<file path="config.mk">
export PLATFORM = asap7
export DESIGN_NAME = ov7670_capture_flat
export DESIGN_NICKNAME = d
export VERILOG_FILES = /design/src/rtl/ov7670_capture_if.sv /design/src/rtl/ov7670_capture.sv /design/src/flat_wrapper.sv
export SDC_FILE = /design/constraint.sdc
export NUM_CORES = 1
export LEC_CHECK = 0
export BUFFER_PORTS_ARGS = -buffer_cell BUFx2_ASAP7_75t_R
export CAP_MARGIN = 20
export CORE_ASPECT_RATIO = 1.5
export CORE_MARGIN = 2
export CORE_UTILIZATION = 30
export CORNER = TC
export DETAILED_ROUTE_END_ITERATION = 10
export SLEW_MARGIN = 20
export SYNTH_ARGS = -nofsm -noshare
export SYNTH_HDL_FRONTEND = slang
export SYNTH_SLANG_ARGS = --single-unit
</file>
<file path="constraint.sdc">
# times in ps, capacitances in fF
create_clock -name pixclk -period 350 [get_ports pixclk]
set_clock_uncertainty 15 [all_clocks]
set_input_delay 0 -clock pixclk [delete_from_list [all_inputs] [get_ports pixclk]]
set_output_delay 0 -clock pixclk [all_outputs]
set_load 10 [all_outputs]
</file>
<file path="src/rtl/ov7670_capture_if.sv">
// ============================================================================
// Module      : ov7670_capture_if
// Description : Bundle of camera-side inputs and frame-buffer-side outputs
//               for ov7670_capture.
//               master : drives camera/enable, observes frame-buffer outputs
//               slave  : the capture block
// Ports       : vsync, href, d[7:0], enable   (master -> slave)
//               pixel[15:0], we, addr[AW-1:0],
//               frame_done, line_err          (slave -> master)
// Revision    : 1.0 - initial release
// ============================================================================
`default_nettype none

interface ov7670_capture_if #(
   parameter int AW = 17
);
   logic          vsync;
   logic          href;
   logic [7:0]    d;
   logic          enable;
   logic [15:0]   pixel;
   logic          we;
   logic [AW-1:0] addr;
   logic          frame_done;
   logic          line_err;

   modport master (
      output vsync, href, d, enable,
      input  pixel, we, addr, frame_done, line_err
   );

   modport slave (
      input  vsync, href, d, enable,
      output pixel, we, addr, frame_done, line_err
   );
endinterface

`default_nettype wire

</file>
<file path="src/rtl/ov7670_capture.sv">
// ============================================================================
// Module      : ov7670_capture
// Description : OV7670 byte-stream capture into a frame buffer. Pairs of
//               camera bytes form RGB555 words written at y*H_ACTIVE+x.
//               Frames are armed only after a full vsync high->low sequence.
// Ports       : pixclk     - camera PCLK, all logic on its rising edge
//               reset      - asynchronous active-high reset
//               cam.vsync/href/d/enable - camera timing, data, capture enable
//               cam.pixel/we/addr       - frame-buffer write port
//               cam.frame_done          - pulse after last write of a frame
//               cam.line_err            - sticky odd-byte-count line flag
// Revision    : 1.0 - initial release
// ============================================================================
`default_nettype none

module ov7670_capture #(
   parameter int H_ACTIVE = 320,
   parameter int V_ACTIVE = 240,
   parameter int AW       = 17
) (
   input  logic             pixclk,
   input  logic             reset,
   ov7670_capture_if.slave  cam
);

   localparam int XW = $clog2(H_ACTIVE + 1);
   localparam int YW = $clog2(V_ACTIVE + 1);

   localparam logic [XW-1:0] c_X_MAX  = XW'(H_ACTIVE);
   localparam logic [YW-1:0] c_Y_MAX  = YW'(V_ACTIVE);
   localparam logic [YW-1:0] c_Y_LAST = YW'(V_ACTIVE - 1);
   localparam logic [AW-1:0] c_H_STEP = AW'(H_ACTIVE);

   typedef enum logic [1:0] {
      ST_SYNC   = 2'd0,
      ST_VBLANK = 2'd1,
      ST_ACTIVE = 2'd2,
      ST_SKIP   = 2'd3
   } state_t;

   // Input stage S1 plus one more tap of vsync/href for edge detection
   logic          r_vs;
   logic          r_hr;
   logic [7:0]    r_d;
   logic          r_vs_q;
   logic          r_hr_q;

   state_t        r_state;
   state_t        w_state_nxt;

   logic          w_vs_rise;
   logic          w_vs_fall;
   logic          w_frame_start;
   logic          w_frame_end;
   logic          w_in_frame;
   logic          w_done;

   logic          r_phase;
   logic [6:0]    r_hi;       // bit 7 of the high byte is discarded by RGB555
   logic [XW-1:0] r_x;
   logic [YW-1:0] r_y;
   logic [AW-1:0] r_base;     // y*H_ACTIVE, kept incrementally
   logic          r_any;      // at least one byte seen in the current line
   logic          r_wrote;    // at least one write done in the current frame

   logic [15:0]   r_pixel;
   logic          r_we;
   logic [AW-1:0] r_addr;
   logic          r_frame_done;
   logic          r_line_err;

   assign w_vs_rise = r_vs & ~r_vs_q;
   assign w_vs_fall = ~r_vs & r_vs_q;

   // ---------------------------------------------------------------------
   // Input registration
   // ---------------------------------------------------------------------
   always_ff @(posedge pixclk or posedge reset) begin
      if (reset) begin
         r_vs   <= 1'b0;
         r_hr   <= 1'b0;
         r_d    <= 8'd0;
         r_vs_q <= 1'b0;
         r_hr_q <= 1'b0;
      end else begin
         r_vs   <= cam.vsync;
         r_hr   <= cam.href;
         r_d    <= cam.d;
         r_vs_q <= r_vs;
         r_hr_q <= r_hr;
      end
   end

   // ---------------------------------------------------------------------
   // FSM state register
   // ---------------------------------------------------------------------
   always_ff @(posedge pixclk or posedge reset) begin
      if (reset) begin
         r_state <= ST_SYNC;
      end else begin
         r_state <= w_state_nxt;
      end
   end

   // ---------------------------------------------------------------------
   // FSM next state and frame-level controls
   // ---------------------------------------------------------------------
   always_comb begin
      w_state_nxt   = r_state;
      w_frame_start = 1'b0;
      w_frame_end   = 1'b0;
      w_in_frame    = 1'b0;
      w_done        = 1'b0;
      case (r_state)
         ST_SYNC: begin
            // Any partial frame in flight at reset release is discarded here
            if (r_vs) begin
               w_state_nxt = ST_VBLANK;
            end
         end
         ST_VBLANK: begin
            if (w_vs_fall) begin
               w_frame_start = 1'b1;
               w_state_nxt   = cam.enable ? ST_ACTIVE : ST_SKIP;
            end
         end
         ST_ACTIVE, ST_SKIP: begin
            // vsync rising takes priority over any byte in the same cycle,
            // so a line still open at that point is abandoned
            if (w_vs_rise) begin
               w_frame_end = 1'b1;
               w_done      = (r_state == ST_ACTIVE) && r_wrote;
               w_state_nxt = ST_VBLANK;
            end else begin
               w_in_frame = 1'b1;
            end
         end
         default: begin
            w_state_nxt = ST_SYNC;
         end
      endcase
   end

   // ---------------------------------------------------------------------
   // Line/pixel datapath and outputs
   // ---------------------------------------------------------------------
   always_ff @(posedge pixclk or posedge reset) begin
      if (reset) begin
         r_phase      <= 1'b0;
         r_hi         <= 7'd0;
         r_x          <= '0;
         r_y          <= '0;
         r_base       <= '0;
         r_any        <= 1'b0;
         r_wrote      <= 1'b0;
         r_pixel      <= 16'd0;
         r_we         <= 1'b0;
         r_addr       <= '0;
         r_frame_done <= 1'b0;
         r_line_err   <= 1'b0;
      end else begin
         r_we         <= 1'b0;
         r_frame_done <= w_done;

         if (w_frame_start) begin
            r_phase <= 1'b0;
            r_x     <= '0;
            r_y     <= '0;
            r_base  <= '0;
            r_any   <= 1'b0;
            r_wrote <= 1'b0;
            r_addr  <= '0;
         end else if (w_frame_end) begin
            r_phase <= 1'b0;
            r_x     <= '0;
            r_any   <= 1'b0;
         end else if (w_in_frame) begin
            if (r_hr) begin
               r_any   <= 1'b1;
               r_phase <= ~r_phase;
               if (!r_phase) begin
                  r_hi <= r_d[6:0];
               end else begin
                  // x keeps counting in SKIP too; it saturates at H_ACTIVE
                  if (r_x < c_X_MAX) begin
                     r_x <= r_x + XW'(1);
                  end
                  if ((r_state == ST_ACTIVE) && (r_x < c_X_MAX) && (r_y < c_Y_MAX)) begin
                     r_we    <= 1'b1;
                     r_pixel <= {1'b0, r_hi, r_d};
                     r_addr  <= r_base + AW'(r_x);
                     r_wrote <= 1'b1;
                  end
               end
            end else if (r_hr_q) begin
               // href falling: close the line, drop any dangling high byte
               r_x     <= '0;
               r_phase <= 1'b0;
               r_any   <= 1'b0;
               if (r_phase) begin
                  r_line_err <= 1'b1;
               end
               if (r_any) begin
                  if (r_y < c_Y_MAX) begin
                     r_y <= r_y + YW'(1);
                  end
                  // base stops at the last line so it never leaves the buffer
                  if (r_y < c_Y_LAST) begin
                     r_base <= r_base + c_H_STEP;
                  end
               end
            end
         end
      end
   end

   assign cam.pixel      = r_pixel;
   assign cam.we         = r_we;
   assign cam.addr       = r_addr;
   assign cam.frame_done = r_frame_done;
   assign cam.line_err   = r_line_err;

endmodule

`default_nettype wire

</file>
<file path="src/flat_wrapper.sv">
// flat-port wrapper written by rule: the top's interface ports become plain ports
module ov7670_capture_flat 
#(
   parameter int H_ACTIVE = 320,
   parameter int V_ACTIVE = 240,
   parameter int AW       = 17
)
  (pixclk, reset, cam_vsync, cam_href, cam_d, cam_enable, cam_pixel, cam_we, cam_addr, cam_frame_done, cam_line_err);
  ov7670_capture_if #(.AW(AW)) cam_i ();
  input  logic pixclk;
  input  logic reset;
  input wire logic [$bits(cam_i.vsync)-1:0] cam_vsync;
  input wire logic [$bits(cam_i.href)-1:0] cam_href;
  input wire logic [$bits(cam_i.d)-1:0] cam_d;
  input wire logic [$bits(cam_i.enable)-1:0] cam_enable;
  output wire logic [$bits(cam_i.pixel)-1:0] cam_pixel;
  output wire logic [$bits(cam_i.we)-1:0] cam_we;
  output wire logic [$bits(cam_i.addr)-1:0] cam_addr;
  output wire logic [$bits(cam_i.frame_done)-1:0] cam_frame_done;
  output wire logic [$bits(cam_i.line_err)-1:0] cam_line_err;
  assign cam_i.vsync = cam_vsync;
  assign cam_i.href = cam_href;
  assign cam_i.d = cam_d;
  assign cam_i.enable = cam_enable;
  assign cam_pixel = cam_i.pixel;
  assign cam_we = cam_i.we;
  assign cam_addr = cam_i.addr;
  assign cam_frame_done = cam_i.frame_done;
  assign cam_line_err = cam_i.line_err;
  ov7670_capture #(.H_ACTIVE(H_ACTIVE), .V_ACTIVE(V_ACTIVE), .AW(AW)) u_core (.pixclk(pixclk), .reset(reset), .cam(cam_i));
endmodule
</file>
### Yosys cells after proc, flatten, opt, wreduce, memory -nomap -nowiden

Cells that the tools add are included.

| operators by class | value |
|---|---|
| $add $sub $neg | 4 |
| muxes and demuxes | 61 |
| equality and inequality tests | 10 |
| bitwise logic cells | 8 |
| reduce and logical (&&, ||, !) cells | 24 |
| magnitude comparators | 3 |

Operator list:

| operator | number |
|---|---|
| $mux 17 | 13 |
| $mux 9 | 7 |
| $mux 8 | 7 |
| $mux 1 | 30 |
| $reduce_and 6->1 | 4 |
| $add 17x9->17 | 1 |
| $add 17x9->17 const B | 1 |
| $lt 8x8->1 const B | 2 |
| $reduce_bool 2->1 | 8 |
| $reduce_and 5->1 | 2 |
| $add 9x1->9 const B | 1 |
| $lt 9x9->1 const B | 1 |
| $add 8x1->8 const B | 1 |
| $ne 2x1->1 const B | 4 |
| $ne 4x4->1 const B | 2 |
| $mux 2 | 3 |
| $not 1->1 | 6 |
| $pmux 2 s3 | 1 |
| $eq 2x2->1 const B | 2 |
| $reduce_and 4->1 | 1 |
| $reduce_bool 4->1 | 1 |
| $logic_and 1x1->1 | 3 |
| $reduce_and 3->1 | 1 |
| $reduce_bool 3->1 | 1 |
| 6 further kinds | 7 |

| storage, ports and cells | value |
|---|---|
| register bits after elaboration | 93 |

### Logic depth before layout (Yosys ltp)

| logic depth | value |
|---|---|
| depth in word-level cells | 9 |
| mapped depth | 9 |

### Worst setup path after synthesis

No wires, ideal clock.

| path | value |
|---|---|
| path kind | register to register |
| start point | register u_core.r_x[8] |
| end point | register u_core.r_addr[14] (netlist: u_core.cam.addr[14]) |
| path buffers | 0 |
| cell stages (with the launch flop) | 7 |
| slack | 29.7 ps |
| arrival time | 286.5 ps |
| cells stage by stage | DFFASRHQNx1 -> OA22x2 -> AO221x2 -> OR3x2 -> OR3x1 -> XOR2x2 -> AO21x2 |

| on the way | value |
|---|---|
| cells in the longest elaborated chain, start to end | 7 |

Ends and longest elaborated chain:

| what | RTL line | text |
|---|---|---|
| start, declared | ov7670_capture.sv:60 | `logic [XW-1:0] r_x;` |
| start signal, assigned | ov7670_capture.sv:186 | `r_x <= r_x + XW'(1);` |
| $add 17x9->17 | ov7670_capture.sv:191 | `r_addr <= r_base + AW'(r_x);` |
| $mux 17 | ov7670_capture.sv:188 | `if ((r_state == ST_ACTIVE) && (r_x < c_X_MAX) && (r_y < c_Y_MAX)) begin` |
| $mux 17 | ov7670_capture.sv:181 | `if (!r_phase) begin` |
| $mux 17 | ov7670_capture.sv:178 | `if (r_hr) begin` |
| $mux 17 | ov7670_capture.sv:177 | `end else if (w_in_frame) begin` |
| $mux 17 | ov7670_capture.sv:173 | `end else if (w_frame_end) begin` |
| $mux 17 | ov7670_capture.sv:165 | `if (w_frame_start) begin` |
| end signal, assigned | ov7670_capture.sv:191 |  |
| end, declared | ov7670_capture.sv:68 | `logic [AW-1:0] r_addr;` |

Several ways; a longest one is shown, not always the timed one. The select of a mux whose other input is x is not followed.
A chain may end at the register's enable or synchronous reset.

### Final worst setup path

| path | value |
|---|---|
| start point | register u_core.r_x[7] |
| end point | register u_core.r_pixel[14] (netlist: u_core.cam.pixel[14]) |

| on the way | value |
|---|---|
| cells in the longest elaborated chain, start to end | 4 |

Ends and longest elaborated chain:

| what | RTL line | text |
|---|---|---|
| $lt 9x9->1 | ov7670_capture.sv:188 |  |
| $logic_and 1x1->1 (2 in series) | ov7670_capture.sv:188 |  |
| $reduce_and 6->1 (no source line) | - |  |
| end signal, assigned | ov7670_capture.sv:190 | `r_pixel <= {1'b0, r_hi, r_d};` |
| end, declared | ov7670_capture.sv:66 | `logic [15:0] r_pixel;` |

Every way passes these cells.

==> flow_results.xml <==
<?xml version="1.0" encoding="UTF-8"?>
<metrics>
  <group name="die">
    <metric name="io_pins" unit="">49</metric>
    <metric name="std_cell_rows" unit="">63</metric>
    <metric name="die_span_x" unit="um">15.6</metric>
    <metric name="floorplan.core_area" unit="sq um">195</metric>
    <metric name="die_outline_area" unit="sq um">332</metric>
    <metric name="floorplan.initialDensity" unit="%">30.8</metric>
    <metric name="fp.dieH" unit="um">21.3</metric>
  </group>
  <group name="sta">
    <metric name="rsz0062_at_grt" unit="">no</metric>
    <metric name="finalSetupTns" unit="ps">0</metric>
    <metric name="setup_viol_count_final" unit="">0</metric>
    <metric name="maxClockFrequency" unit="MHz">2950</metric>
    <metric name="relSlewSlack" unit="%">58.9</metric>
    <metric name="timing.final.hold_violations" unit="">0</metric>
    <metric name="layout_worst_path_cycle_share" unit="%">96.8</metric>
    <metric name="final.setup.worst_slack" unit="ps">11.1</metric>
    <metric name="worstMarginPinSlew" unit="ps">132</metric>
    <metric name="timing.final.max_slew_violations" unit="">0</metric>
    <metric name="finalWorstPathRequiredPeriod" unit="ps">339</metric>
  </group>
  <group name="logic_synthesis">
    <metric name="dominantRegCellSynth" unit="">DFFASRHQNx1_ASAP7_75t_R</metric>
    <metric name="synth.top_cells.by_area" unit="">DFFASRHQNx1_ASAP7_75t_R (55%), OA21x2_ASAP7_75t_R (4.9%), XOR2x2_ASAP7_75t_R (4.5%)</metric>
    <metric name="yosysWarnings" unit="">1</metric>
    <metric name="yosysMostFrequentCell" unit="">DFFASRHQNx1_ASAP7_75t_R</metric>
    <metric name="synthesis.area" unit="sq um">60.1</metric>
    <metric name="ys_top_cells_by_count" unit="">DFFASRHQNx1_ASAP7_75t_R (87), INVx1_ASAP7_75t_R (53), NAND2x1_ASAP7_75t_R (29), OA21x2_ASAP7_75t_R (29)</metric>
    <metric name="postSynthAreaPerCell" unit="sq um">0.158</metric>
    <metric name="syn-instance-count" unit="">380</metric>
    <metric name="synth_top_area_cell" unit="">DFFASRHQNx1_ASAP7_75t_R</metric>
    <metric name="synth-async-reset-ratio" unit="%">100</metric>
    <metric name="synth_seq_area_share" unit="%">54.9</metric>
    <metric name="synth.ff_latch_count" unit="">87</metric>
    <metric name="number_of_distinct_library_cells_after_synthesis" unit="">36</metric>
    <metric name="synth_top_cell_area_share" unit="%">54.9</metric>
  </group>
  <group name="clock_tree">
    <metric name="cts_hold_buffers" unit="">68</metric>
    <metric name="cts_tree" unit="">done</metric>
    <metric name="clock-root-buffer" unit="">BUFx4_ASAP7_75t_R</metric>
    <metric name="cts.path.max_buffers" unit="">2</metric>
    <metric name="cts_max_level" unit="">3</metric>
    <metric name="postCtsSetupBuffers" unit="">0</metric>
    <metric name="cts_repair_resize_count" unit="">0</metric>
    <metric name="clock_pin_slew_on_the_worst_setup_and_hold_paths" unit="ps">28</metric>
    <metric name="clkLatencyLatePin" unit="ps">66</metric>
    <metric name="cts_inserted_buffers" unit="">9</metric>
    <metric name="cts.sink_count" unit="">87</metric>
  </group>
  <group name="grt">
    <metric name="grt_pass1_vias" unit="">3882</metric>
    <metric name="grt_start_max_net_pins" unit="">41</metric>
    <metric name="first_pass_grt_wire_length" unit="um">1880</metric>
    <metric name="grt_remaining_overflow" unit="">0</metric>
    <metric name="grt_usage" unit="%">4.29</metric>
  </group>
  <group name="drt">
    <metric name="postRouteWirelength" unit="um">1120</metric>
    <metric name="detail_route.iter0.violations" unit="">85</metric>
    <metric name="vias" unit="">4005</metric>
    <metric name="route.antenna.remaining_nets" unit="">0</metric>
    <metric name="viasPerCell" unit="">5.59</metric>
    <metric name="drc" unit="">0</metric>
    <metric name="wl_per_cell" unit="um">1.56</metric>
    <metric name="drt_pre_antenna_iters" unit="">4</metric>
  </group>
  <group name="placed_design">
    <metric name="detailed_place_hpwl" unit="um">803</metric>
    <metric name="place_ws" unit="ps">18.9</metric>
    <metric name="numPortBuffers" unit="">47</metric>
    <metric name="placed_area" unit="sq um">70.3</metric>
    <metric name="gp_congestion" unit="">0.532</metric>
  </group>
  <group name="finish">
    <metric name="design.final.nets" unit="">599</metric>
    <metric name="syn2layout_area_growth" unit="%">28.4</metric>
    <metric name="antenna_cells" unit="">0</metric>
    <metric name="finish.instance_area" unit="sq um">77.1</metric>
    <metric name="layout-drive-gt1-share" unit="%">39.4</metric>
  </group>
  <group name="power">
    <metric name="ir_worst_vdd" unit="mV">2.38</metric>
    <metric name="pwr_density_cell" unit="mW/mm^2">11000</metric>
    <metric name="static-leakage-power" unit="nW">54.1</metric>
  </group>
  <group name="critical_path">
    <metric name="critical-path-max-stage-delay" unit="ps">88</metric>
    <metric name="end_kind" unit="">register</metric>
    <metric name="critical_path_required" unit="ps">383</metric>
    <metric name="critPathMaxFanout" unit="">31</metric>
    <metric name="critical-path-slowest-cell" unit="">DFFASRHQNx1_ASAP7_75t_R</metric>
    <metric name="crit_chain" unit="">AOI21x1 -&gt; OR2x2 -&gt; OR5x1 -&gt; BUFx3 -&gt; NAND2x1 -&gt; OA21x2</metric>
    <metric name="crit_arrival" unit="ps">372</metric>
    <metric name="start_kind" unit="">register</metric>
    <metric name="setup.worst_path.class" unit="">reg2reg</metric>
  </group>
  <group name="flow_run">
    <metric name="maxCapViolCount" unit="">0</metric>
  </group>
  <group name="worst_hold_path">
    <metric name="worst_hold_path_type" unit="">in2async</metric>
  </group>
  <group name="status">
    <metric name="run_status" unit="">finished clean</metric>
  </group>
</metrics>
## power by group
group          total, W  switching [W]  internal [W]
registers      0.000332      0.0000369      0.000296
logic          0.000334       0.000205      0.000129
clock network  0.000182       0.000106     0.0000761
## metrics by stage
stage / cells / hold slack [ps] / util [%] / power, W
final: 717 / 15.2 / 39.6 / 0.000848
after CTS: 716 / 0.356 / 39.5 / 0.000857
after global placement: 632 / -9.36 / 36.1 / 0.000661
after floorplan: 466 / -25.4 / - / 0.000606
after detailed placement: 632 / -9.42 / 36.1 / 0.000663
after global routing: 717 / 14.1 / 39.6 / 0.000881
## layout make-up
class,count,area (sq um)
Timing Repair Buffer,130,9.74
Fill cell,942,118
Tap cell,126,3.67
Sequential cell,87,33.0
Multi-Input combinational cell,215,22.6
Clock inverter,5,0.481
Tie cell,88,3.85
Clock buffer,11,1.30
Inverter,55,2.49
## state kept, by name, indices dropped and copies added (netlist names), 2 cells and up
signal and cells:
u_core.r_y 8, u_core.r_hi 7, u_core.cam.pixel 15, u_core.r_x 9, u_core.r_state 2, u_core.r_d 8
u_core.r_base 11, u_core.cam.addr 17
## layer usage
layer / part of all wire [%] / wire length (um) / global-route usage, %
M2: 38 / 425 / 8.75
M3: 54 / 602 / 9.37
M4: 4.6 / 51 / 1.05
M5: 3.3 / 37 / 1.58
M6: 0 / 0 / 0
M7: 0 / 0 / 0
## placed cells by master, fill, tap and decap left out, types with 4 or more instances in the layout
cell	instances
BUFx2_ASAP7_75t_R	116
DFFASRHQNx1_ASAP7_75t_R	87
TIEHIx1_ASAP7_75t_R	87
INVx1_ASAP7_75t_R	52
NAND2x1_ASAP7_75t_R	29
OA21x2_ASAP7_75t_R	29
OR3x1_ASAP7_75t_R	20
AND3x1_ASAP7_75t_R	20
AND2x2_ASAP7_75t_R	18
AO21x1_ASAP7_75t_R	17
XOR2x2_ASAP7_75t_R	17
OAI21x1_ASAP7_75t_R	17
BUFx3_ASAP7_75t_R	13
BUFx4_ASAP7_75t_R	9
OR4x1_ASAP7_75t_R	8
AOI21x1_ASAP7_75t_R	6
NOR2x1_ASAP7_75t_R	5
OR2x2_ASAP7_75t_R	4
XNOR2x2_ASAP7_75t_R	4
## path summary, 6_finish.rpt
| check | cells past startpoint | end | slack [ps] | start |
|---|---|---|---|---|
| setup / recovery | 6 | u_core.cam.pixel[14]$_DFFE_PP0P_ | 11 | u_core.r_x[7]$_DFFE_PP0P_ |
| hold / removal | 7 | u_core.cam.addr[9]$_DFFE_PP0P_ | 15 | reset |
| setup reg to reg | 6 | u_core.cam.pixel[14]$_DFFE_PP0P_ | 11 | u_core.r_x[7]$_DFFE_PP0P_ |
| hold reg to reg | 1 | u_core.cam.line_err$_DFFE_PP0P_ | 40 | u_core.cam.line_err$_DFFE_PP0P_ |
| max in group asynchronous | 7 | u_core.r_base[9]$_DFFE_PP0P_ | 243 | reset |
| min in group pixclk | 7 | u_core.r_hr$_DFF_PP0_ | 16 | cam_href |
## critical path, delay by kind of cell (launching register included)
family	cells	cell delay (ps)
AO/OA/AOI/OAI	2	46
buffers and inverters	1	52
flip-flops	1	88
AND/OR/NAND/NOR	3	113
## cell families (layout without fill, tap and decap cells)
logic type,Yosys count,in the layout,synth area share [%]
XOR/XNOR,21,21,5.61
other,2,88,0.146
AND/OR/NAND/NOR,111,111,16.7
AO/OA/AOI/OAI,83,83,15.3
flip-flops,87,87,54.9
buffers and inverters,76,201,7.36
Note: power is estimated with default switching activity, not from simulation.
